### src/rtl/spi_tx.sv
// Byte-serial transmitter: valid/ready write side into a small FIFO, MSB-first shifter out,
// with a flush pulse so the downstream receiver can drop a partial word after an abort.
module spi_tx #(
   parameter int WIDTH = 8,
   parameter int DEPTH = 4
) (
   input  logic                     clk,
   input  logic                     rst,
   input  logic [WIDTH-1:0]         data_in,
   input  logic                     data_valid,
   output logic                     data_ready,
   input  logic                     abort,
   output logic                     bit_out,
   output logic                     bit_valid,
   output logic                     first_bit,
   output logic                     last_bit,
   output logic                     flush_out,
   output logic [$clog2(DEPTH):0]   level
);

   localparam int AW = $clog2(DEPTH);
   localparam int LW = AW + 1;
   localparam int CW = (WIDTH > 1) ? $clog2(WIDTH) : 1;
   localparam logic [LW-1:0] FULL = LW'(DEPTH);
   localparam logic [CW-1:0] LAST = CW'(WIDTH - 1);

   typedef enum logic {IDLE, SHIFT} state_t;

   state_t            state;
   logic [WIDTH-1:0]  mem [DEPTH];
   logic [AW-1:0]     rd_ptr;
   logic [AW-1:0]     wr_ptr;
   logic [WIDTH-1:0]  shift_reg;
   logic [CW-1:0]     cnt;
   logic [WIDTH-1:0]  head;
   logic              push;
   logic              pop;
   logic              word_end;

   // Ready depends only on reset and the registered occupancy, so a full FIFO refuses a
   // push even on the edge that also pops.
   assign data_ready = !rst && (level != FULL);
   assign push       = data_valid && data_ready;
   assign word_end   = (state == SHIFT) && (cnt == LAST);
   assign pop        = !abort && (level != '0) && ((state == IDLE) || word_end);
   assign head       = mem[rd_ptr];
   assign bit_out    = shift_reg[WIDTH-1];

   always_ff @(posedge clk) begin
      if (push) begin
         mem[wr_ptr] <= data_in;
      end
   end

   always_ff @(posedge clk) begin
      if (rst) begin
         rd_ptr <= '0;
         wr_ptr <= '0;
         level  <= '0;
      end else begin
         if (push) begin
            wr_ptr <= wr_ptr + AW'(1);
         end
         if (pop) begin
            rd_ptr <= rd_ptr + AW'(1);
         end
         level <= level + LW'(push) - LW'(pop);
      end
   end

   // The shift register is cleared whenever the shifter idles, so bit_out reads 0 there.
   always_ff @(posedge clk) begin
      if (rst) begin
         state     <= IDLE;
         shift_reg <= '0;
         cnt       <= '0;
         flush_out <= 1'b0;
         bit_valid <= 1'b0;
         first_bit <= 1'b0;
         last_bit  <= 1'b0;
      end else begin
         flush_out <= 1'b0;
         if (abort) begin
            if (state == SHIFT) begin
               state     <= IDLE;
               shift_reg <= '0;
               cnt       <= '0;
               flush_out <= 1'b1;
               bit_valid <= 1'b0;
               first_bit <= 1'b0;
               last_bit  <= 1'b0;
            end
         end else if (pop) begin
            state     <= SHIFT;
            shift_reg <= head;
            cnt       <= '0;
            bit_valid <= 1'b1;
            first_bit <= 1'b1;
            last_bit  <= (WIDTH == 1);
         end else if (state == SHIFT) begin
            if (cnt == LAST) begin
               state     <= IDLE;
               shift_reg <= '0;
               cnt       <= '0;
               bit_valid <= 1'b0;
               first_bit <= 1'b0;
               last_bit  <= 1'b0;
            end else begin
               shift_reg <= shift_reg << 1;
               cnt       <= cnt + CW'(1);
               first_bit <= 1'b0;
               last_bit  <= (cnt == LAST - CW'(1));
            end
         end
      end
   end

endmodule
### config.mk
export PLATFORM = ihp-sg13g2
export DESIGN_NAME = spi_tx
export DESIGN_NICKNAME = d
export VERILOG_FILES = /design/src/rtl/spi_tx.sv
export SDC_FILE = /design/constraint.sdc
export NUM_CORES = 1
export LEC_CHECK = 0
export BUFFER_PORTS_ARGS = -buffer_cell sg13g2_buf_2
export CAP_MARGIN = 0
export CORE_MARGIN = 20
export CORE_UTILIZATION = 49
export CTS_CLUSTER_SIZE = 5
export DETAILED_ROUTE_END_ITERATION = 10
export PLACE_DENSITY_LB_ADDON = 0.25
export SKIP_CTS_REPAIR_TIMING = 1
export SYNTH_ARGS = -nofsm -noshare
export SYNTH_HDL_FRONTEND = slang
export SYNTH_SLANG_ARGS = --single-unit
### constraint.sdc
create_clock -name clk -period 1 [get_ports clk]
set_input_delay 0.1 -clock clk [delete_from_list [all_inputs] [get_ports clk]]
set_output_delay 0.1 -clock clk [all_outputs]
set_load 0.01 [all_outputs]
Word level (Yosys, flattened, before mapping)
Memory sizes are Yosys's and may differ from the RTL's. A register that Yosys moved wholly into a read port is not among the register bits. Index checks and enable logic that the tools add are counted.

Add/sub/neg operators: 5. Equal/unequal tests: 4. Muxes and demuxes: 30. Bitwise gates (word level): 2. Reductions and logical operators: 15.

Operators with widths (number): $mux W8 (5); $mux W1 (18); $mux W3 (5); $eq A3 B3 Y1 const B (2); $reduce_bool A3 Y1 (2); $logic_and A1 B1 Y1 (5); $add A2 B1 Y2 const B (2); $mux W2 (2); $reduce_or A2 Y1 (2); $add A3 B1 Y3 (1); $add A3 B1 Y3 const B (1); $ne A3 B3 Y1 const B (1); $reduce_and A3 Y1 (1); $sub A3 B1 Y3 (1); $logic_not A1 Y1 (2); $ne A2 B1 Y1 const B (1); $not A1 Y1 (2); $reduce_and A2 Y1 (1); $reduce_bool A2 Y1 (1); $logic_or A1 B1 Y1 (1).

Bits in registers: 23. Memory bits (writable): 32. Output and inout port bits: 9. Word-level logic and storage cells: 67. Memories: 1.

Memory list: mem (depth 4, width 8, rd ports 1, clocked after Yosys merged registers in 1, wr ports 1, line 30) `logic [WIDTH-1:0] mem [DEPTH];`.

Depth between registers and ports, before layout
Gate-level depths: netlist of the first run.

Depth after elaboration: 6. Depth in mapped cells: 7. Mapped depth without buffers: 4.

Worst setup path after synthesis of the first run
OpenSTA, ideal clock, no wires.

Path type: flip-flop to flip-flop. Start point: reg level[0]. End point: mem mem[0][0]. Library setup time: 0.122 ns. Arrival: 0.985 ns. Required time: 0.878 ns. Setup slack: -0.107 ns. Cell stages (with the launch flop): 6. Period minus slack after synthesis: 1.107 ns. Cell sequence: dfrbpq_1 > buf_8 > or2_2 > nor2_2 > nor4_2 > mux2_1.

Word-level cells in the longest chain between the ends: 5.

RTL lines: start, declared (line 18) `output logic [$clog2(DEPTH):0] level`; start signal, assigned (line 67) `level <= level + LW'(push) - LW'(pop);`; $ne A3 B3 Y1 (line 42) `assign data_ready = !rst && (level != FULL);`; $logic_and A1 B1 Y1 (line 42); $logic_and A1 B1 Y1 (line 43) `assign push = data_valid && data_ready;`; $mux W1 (line 50) `if (push) begin`; $mux W1 (not written as such) (line 51) `mem[wr_ptr] <= data_in;`; end, declared (line 30).

No other way between the ends.

Worst setup path after layout of the first run
Start point: reg level[1]. End point: out data_ready.

Word-level cells in the longest chain between the ends: 2.

RTL lines: $ne A3 B3 Y1 (line 42); $logic_and A1 B1 Y1 (line 42); end, declared (line 11) `output logic data_ready,`.

No other way between the ends.

==> results of run 1 <==
power groups by stage:
| stage | logic [uW] | clock network [uW] | registers, uW |
|---|---|---|---|
| floorplan | 412 | 0 | 3600 |
| global placement | 537 | 0 | 3630 |
| detailed placement | 547 | 0 | 3640 |
| CTS | 553 | 1920 | 3610 |
| global route | 637 | 2020 | 3630 |
| finish | 584 | 1890 | 3610 |
cell type report:
class,count,area (um^2),share of cell area [%]
timing repair buffer,67,771,12.1
clock inverter,7,38.1,0.600
clock buffer,17,392,6.17
tie,57,414,6.51
inverter,7,38.1,0.600
sequential,57,2800,44.1
multi-input combinational,143,1900,29.9
worst min path at each step:
stage / start / endpoint / slack (ns) / depth (start not counted)
after floorplan: abort / state / 0.16 / 1
after global placement: abort / state / 0.29 / 2
after detailed placement: abort / state / 0.29 / 2
after CTS: abort / state / -0.06 / 2
after global routing: abort / level[0] / 0.05 / 4
final: abort / level[0] / 0.04 / 4
metal layers:
metal / wire length (um) / GRT usage, % / vias to the layer above
Metal1: - / - / 1055
Metal2: 4260 / 14.5 / 870
Metal3: 3300 / 9.17 / 26
Metal4: 122 / 0 / 0
Metal5: 0 / 0 / -
worst max-delay path, cell delays in order (launching register included):
cell	delay, ns
dfrbpq_2	0.21
buf_8	0.08
or2_2	0.13
nor2_2	0.08
nor2_2	0.04
buf_2	0.08
kinds of logic after synthesis:
family          Yosys count
compound gates           43
xor+xnor                  3
buf+inv                  20
flops                    57
mux                      41
other cells               1
simple gates             56
through the flow:
step	cells	hold slack (ns)	setup TNS [ns]	worst slack [ns]
after floorplan	277	0.158	-0.440	-0.0498
after detailed placement	316	0.285	-0.111	-0.0226
after CTS	340	-0.0633	-0.303	-0.0638
final	355	0.0432	-0.662	-0.0633
after global routing	355	0.0475	-2.72	-0.135
after global placement	316	0.288	0	0.00248
cells in the final DEF, fill, tap and decap left out, types with 2 or more instances in the layout:
master	netlist	layout
a21o_1	4	4
a21oi_1	22	19
a21oi_2	0	3
a221oi_1	4	4
a22oi_1	9	9
buf_1	4	26
buf_2	5	22
buf_8	2	26
dfrbpq_1	57	53
dfrbpq_2	0	4
dlygate4sd3_1	0	9
inv_1	7	14
mux2_1	33	33
mux4_1	8	8
nand2_1	15	15
nand2b_1	3	3
nand3_1	3	3
nand3b_1	2	2
nor2_1	17	16
nor2_2	1	2
nor2b_1	3	2
nor3_1	5	5
o21ai_1	4	4
tiehi	1	57
xnor2_1	3	3
==> results.txt, run 1 <==
Final Max Slew Viols: 0
FMAX: 940 MHz
max-fanout violation count: 1
global-route wire length before repair: 12000 um
CTS root buf: buf_4
crit path time final: 1.06 ns
antenna cells: 0
Worst R2R Setup Slack: -0.06 ns
Synth area leaders: dfrbpq_1, mux2_1, mux4_1
synthesized flop and latch total: 57
WL final: 7690 um
Switch Pwr: 994 uW
total power: 6080 uW
Final Hold Fails: 0
switching share of power: 16.4%
mux contribution to synthesized area: 18.6%
total number of vias: 1951
R2R cell count: 7
die width: 140 um
tap cells: 0
final setup fails: 17
Setup crit end: data_ready
failing checks: fanout limit, setup timing
post-synth cell types: 30
port bufs: 20
CTS sink cnt: 57
Worst Setup SP: level[1]
Initial Utilization: 51.8%
number of global-route vias before repair: 1949
critical path class: flip-flop to output port
Logic pwr share: 9.6%
initial antenna violation count: 0
die extent in y: 140 um
CTS tree: built
worst slew pin tran: 0.271 ns
synthesized cell area: 4860 um^2
Pwr per Cell Area: 957 nW/um^2
Initial DRC Count: 93
max reg flops: 32
Max-Cap Viols: 0
sequential share of the synthesized area: 57.4%
fillers: 417
final RePlAce weighted congestion: 0.472
clock skew: 0.00296 ns
Tot GR Track Use: 5.75%
Die ar.: 19500 um^2
DP HPWL: 5400 um
DR pass1 iterations: 4
GR Overflow Total: 0
Syn. warnings: 1
CP arrival: 0.96 ns
Synth Instances: 221
Worst Setup End Kind: output port
status: finished, violations left
Area after DPL: 5670 um^2
Post-route DRC: 0
XOR/XNOR Fraction of Synth Area: 0.896%
period utilization: 106%
Clk pwr share: 31.0%
DR vias/cell: 5.50
Core ar.: 9390 um^2
top-count cell post-synth: dfrbpq_1
worst vdd ir: 9.86 mV
CTS Buf Count: 17
final non-filler cell area: 6350 um^2
commonest cells in the netlist: dfrbpq_1, mux2_1, a21oi_1
Routed WL per cell: 21.7 um
Worst slew margin: 89.2%
Yosys top cell by area: dfrbpq_1
share of layout cells above drive strength 1: 17.7%
main combinational cell family by area after synthesis: multiplexers
synthesized area per cell: 22.0 um^2
simple-gate portion of the synthesized area: 9.96%
r2r endpoint: mem[0][6]
buffer depth of the longest clock path: 2
worst skew pair latency: 0.33 ns
Yosys top cell area share: 57.4%
final worst setup slack: -0.0633 ns
unrepaired setup endpoints after global routing: yes
R2R Path Start: level[1]
Compound-Gate Fraction of Synth Area: 9.10%
largest net degree at the start of global routing: 17
num ports: 21
sequential cell fraction of total power: 59.4%
Routed Antenna Nets: 0
P&R area growth vs syn: 30.6%
internal power: 5090 uW
static leakage power: 0.238 uW
Top FF cell, synth: dfrbpq_1
critical path fanouts, max: 5
H-tree depth: 4
CP startpoint kind: flip-flop
Hold Crit Class: primary input to flip-flop
CP required: 0.90 ns
Reg clk slew, reported paths: 0.03 ns
final design utilization: 67.6%
Rows: 25
Final Net Count: 362
Note: power is estimated with default switching activity, not from simulation.
==> run 2: changes to the inputs <==
==> constraint.sdc (replaced) <==
create_clock -name clk -period 1 [get_ports clk]
set_input_delay 0.05 -clock clk [delete_from_list [all_inputs] [get_ports clk]]
set_output_delay 0.05 -clock clk [all_outputs]
set_load 0.01 [all_outputs]
==> run 2 against run 1 <==
Fmax is 2.1% higher. Utilization is 1.3 points higher. The run still ends with fanout limit, setup timing unresolved. Critical path type is now flip-flop to flip-flop. Count of clock-buffer cells in the layout is 8 higher.
==> results.txt, run 2 (synthesized netlist as in run 1, its figures left out) <==
status: finished, violations left
failing checks: fanout limit, setup timing
CTS sink cnt: 57
worst skew pair latency: 0.33 ns
Routed Antenna Nets: 0
tap cells: 0
final setup fails: 17
Pwr per Cell Area: 960 nW/um^2
Hold Crit Start: data_valid
Worst Setup End Kind: flip-flop
number of global-route vias before repair: 2049
CP arrival: 1.25 ns
CP max stage delay: 0.21 ns
DP HPWL: 5570 um
Worst slew margin: 90.0%
CTS tree: built
antenna cells: 0
switching share of power: 16.7%
fin cells: 372
Worst Setup SP: cnt[2]
period utilization: 104%
Max-Cap Viols: 0
clock skew: 0.00374 ns
Hold Crit Class: primary input to flip-flop
static leakage power: 0.227 uW
Tot GR Track Use: 5.92%
critical path class: flip-flop to flip-flop
unrepaired setup endpoints after global routing: yes
H-tree depth: 4
Clk pwr share: 32.3%
WL final: 8100 um
GR Overflow Total: 0
R2R cell count: 6
hold depth: 4
Logic pwr share: 9.6%
WHS Endpoint: level[0]
share of layout cells above drive strength 1: 18.8%
Die ar.: 19500 um^2
Max stage delay cell, worst path: a221oi_1
Final Max Slew Viols: 0
internal power: 5180 uW
final RePlAce weighted congestion: 0.472
worst vdd ir: 5.88 mV
num ports: 21
most frequent cells in the layout: tiehi, dfrbpq_1, buf_1
port bufs: 20
worst slew pin tran: 0.251 ns
WL Metal2: 4370 um
buffer depth of the longest clock path: 2
final non-filler cell area: 6470 um^2
WL Metal3: 3440 um
max reg flops: 32
Final Net Count: 371
Metal4 Routed Length: 281 um
Reg clk slew, reported paths: 0.03 ns
Initial DRC Count: 102
Setup WS pre-CTS: -0.100 ns
Post-route DRC: 0
critical path fanouts, max: 4
FMAX: 960 MHz
R2R Path Start: cnt[2]
final setup TNS: -0.337 ns
top sig layer: Metal4
CP required: 1.21 ns
CP Cell Sequence: nand3_1 > a221oi_1 > buf_2 > buf_1 > xnor2_1 > nor2_1
initial antenna violation count: 0
Switch Pwr: 1040 uW
DR vias/cell: 5.56
CP startpoint kind: flip-flop
die extent in y: 140 um
global-route wire length before repair: 12500 um
sequential cell fraction of total power: 58.1%
most common cell after layout, fill and taps aside: tiehi
CTS root buf: buf_4
Rows: 25
die width: 140 um
Core ar.: 9390 um^2
crit path time final: 1.04 ns
largest net degree at the start of global routing: 17
r2r endpoint: rd_ptr[0]
max-fanout violation count: 1
DR pass1 iterations: 4
P&R area growth vs syn: 33.1%
final worst setup slack: -0.0418 ns
Initial Utilization: 51.8%
Worst R2R Setup Slack: -0.04 ns
Final Hold Fails: 0
Placed Cells: 316
Routed WL per cell: 21.8 um
Area after DPL: 5640 um^2
total number of vias: 2068
CTS Buf Count: 17
total power: 6220 uW
## run 2: cell count changes in the layout (fill, tap and decap cells not counted)
cell	change
dfrbpq_1	-2
nand2_2	+1
nor2b_2	-1
nor2b_1	+1
buf_2	+5
a21oi_1	-2
dfrbpq_2	+2
buf_8	-2
a21oi_2	+2
dlygate4sd3_1	+1
nand2_1	-1
buf_1	+13
## run 2: worst max path at each step
stage / to / slack (ns) / depth (start not counted)
3_3_place_gp: rd_ptr[1] / -0.001 / 5
4_1_cts: rd_ptr[1] / -0.11 / 5
3_5_place_dp: rd_ptr[1] / -0.1 / 5
5_1_grt: shift_reg[0] / -0.14 / 6
6_report: rd_ptr[0] / -0.04 / 6
2_1_floorplan: mem[0][0] / -0.05 / 5
## run 2: through the flow
step	hold slack, ns	util (%)
floorplan	0.108	-
global placement	0.211	60.0
detailed placement	0.220	60.0
CTS	-0.131	65.2
global route	0.0335	68.9
finish	0.0281	68.9
## run 2: power by group through the flow
stage	clock, uW	sequential [uW]	combinational, uW
floorplan	0	3600	412
detailed placement	0	3640	539
CTS	2050	3610	546
global placement	0	3630	533
finish	2010	3610	599
global route	2150	3630	654
## run 2: metal layers
metal   up-vias  track usage (%)
Metal1     1082                -
Metal2      927             15.0
Metal3       59             9.25
Metal4        0            0.216
Metal5        -                0
## run 2: worst max-delay path, delay by kind of cell, from the launching register on
family	cells	cell delay, ns
AO/OA/AOI/OAI	1	0.21
XOR/XNOR	1	0.10
buffers and inverters	2	0.23
flip-flops	1	0.19
AND/OR/NAND/NOR	2	0.20
## run 2: layout make-up
class                   count  area (um^2)
clock buffers              25          450
multi-input cells         143         1910
flip-flops and latches     57         2800
tie cells                  57          414
inverters                   7         38.1
repair buffers             76          822
clock inverters             7         38.1
fillers                   427         2920
==> run 3: changes to the inputs <==
--- a/config.mk
+++ b/config.mk
@@ -12,6 +12,7 @@
 export CTS_CLUSTER_SIZE = 5
 export DETAILED_ROUTE_END_ITERATION = 10
 export PLACE_DENSITY_LB_ADDON = 0.25
+export REMOVE_ABC_BUFFERS = 1
 export SKIP_CTS_REPAIR_TIMING = 1
 export SYNTH_ARGS = -nofsm -noshare
 export SYNTH_HDL_FRONTEND = slang
==> run 3 against run 2 <==
The run ends with fanout limit unresolved. Register-to-register slack gained 0.07 ns. Worst setup slack improved by 0.068 ns. Total power down 1.7%. Combinational power increased by 1%. Critical endpoint is now data_ready. Critical path type is now flip-flop to output port. Worst hold slack about the same. Sequential share of layout area increased by 0.27 points. Critical path depth fell by 1. Die area unchanged. Final area shrank 0.62%. Non-clock buffer count down 8.
==> results.txt, run 3 (synthesized netlist as in run 1, its figures left out) <==
critical path fanouts, max: 5
Final Net Count: 363
Tot GR Track Use: 5.73%
final design utilization: 68.5%
clock skew: 0.00374 ns
sequential cell fraction of total power: 59.1%
num ports: 21
CTS root buf: buf_4
final setup fails: 0
largest net degree at the start of global routing: 17
most frequent cells in the layout: tiehi, dfrbpq_1, mux2_1
global-route wire length before repair: 12300 um
Post-route DRC: 0
critical path class: flip-flop to output port
worst vdd ir: 6.24 mV
Clk pwr share: 31.0%
WL Metal2: 4280 um
DR vias/cell: 5.51
H-tree depth: 4
Hold Crit Start: data_valid
hold depth: 4
Worst Setup SP: level[1]
Logic pwr share: 9.9%
Seq. cell area: 2800 um^2
Routed Antenna Nets: 0
Worst R2R Setup Slack: 0.03 ns
Reg clk slew, reported paths: 0.03 ns
static leakage power: 0.233 uW
Final Max Slew Viols: 0
Placed Cells: 318
Routed WL per cell: 21.8 um
DP HPWL: 5480 um
initial antenna violation count: 0
CTS sink cnt: 57
CTS Buf Count: 17
switching share of power: 16.8%
share of layout cells above drive strength 1: 24.2%
GR Overflow Total: 0
failing checks: fanout limit
CP startpoint kind: flip-flop
Initial DRC Count: 125
final RePlAce weighted congestion: 0.477
WL final: 7780 um
CP required: 0.95 ns
max-fanout violation count: 1
Metal4 Routed Length: 147 um
WHS Endpoint: level[0]
port bufs: 20
crit path time final: 0.974 ns
die extent in y: 140 um
internal power: 5090 uW
buffer depth of the longest clock path: 2
status: finished, violations left
Worst Setup End Kind: output port
die width: 140 um
worst slew pin tran: 0.256 ns
CP arrival: 0.92 ns
worst skew pair latency: 0.33 ns
Rows: 25
DR pass1 iterations: 4
antenna cells: 0
Switch Pwr: 1020 uW
top sig layer: Metal4
R2R cell count: 6
CTS tree: built
P&R area growth vs syn: 32.3%
Worst slew margin: 89.8%
fillers: 414
most common cell after layout, fill and taps aside: tiehi
r2r endpoint: shift_reg[4]
Core ar.: 9390 um^2
period utilization: 97.4%
tap cells: 0
Final Hold Fails: 0
unrepaired setup endpoints after global routing: yes
fin cells: 356
FMAX: 1030 MHz
max reg flops: 32
area of the multi-input gates: 1980 um^2
Hold Crit Class: primary input to flip-flop
Pwr per Cell Area: 950 nW/um^2
total number of vias: 1963
Initial Utilization: 51.8%
Die ar.: 19500 um^2
number of global-route vias before repair: 2002
Max-Cap Viols: 0
R2R Path Start: cnt[0]
WL Metal3: 3350 um
## run 3: cell types whose count changed in the layout (fill, tap and decap cells not counted), moves of 6 or more
cell	previous run	this run
a21oi_1	17	10
a21oi_2	5	12
buf_1	39	24
nand2_1	14	8
nand2_2	2	8
## run 3: power groups by stage
stage	sequential, uW	clock, uW	combinational (uW)
global placement	3630	0	543
finish	3610	1890	607
global route	3630	2020	659
floorplan	3620	0	360
detailed placement	3640	0	549
CTS	3610	1920	554
## run 3: worst max-delay path by stage
stage / slack [ns] / to / cells after the start
floorplan: -0.30 / flip-flop / 4
global placement: -0.002 / level[0] / 5
detailed placement: -0.02 / shift_reg[4] / 6
CTS: -0.04 / shift_reg[4] / 6
global route: -0.04 / data_ready / 5
finish: 0.03 / data_ready / 5
## run 3: through the flow
step	hold WS [ns]	instance area [um^2]	setup TNS, ns	power, uW	setup WS (ns)
after floorplan	0.103	5120	-6.68	3980	-0.304
after global placement	0.247	5670	-0.00197	4170	-0.00197
after detailed placement	0.244	5670	-0.0247	4190	-0.0198
after CTS	-0.101	6100	-0.142	6090	-0.0381
after global routing	0.0268	6430	-0.263	6310	-0.0427
final	0.0285	6430	0	6110	0.0259
## run 3: critical path: stages (launching register included)
cell and delay [ns]:
dfrbpq_2 0.20, or2_2 0.14, nor2_2 0.07, buf_2 0.08, nor2_2 0.02, buf_2 0.09
## run 3: layer usage
layer | global-route usage (%) | vias to the layer above
Metal2 | 15.0 | 871
Metal4 | 0 | 0
Metal3 | 8.72 | 30
Metal5 | 0 | -
Metal1 | - | 1062
## run 3: final cells by class
class,count,area share [%]
Sequential cell,57,43.6
Multi-Input combinational cell,143,30.8
Tie cell,57,6.43
Timing Repair Buffer,68,11.9
Inverter,7,0.620
Clock inverter,7,0.592
Clock buffer,17,6.09
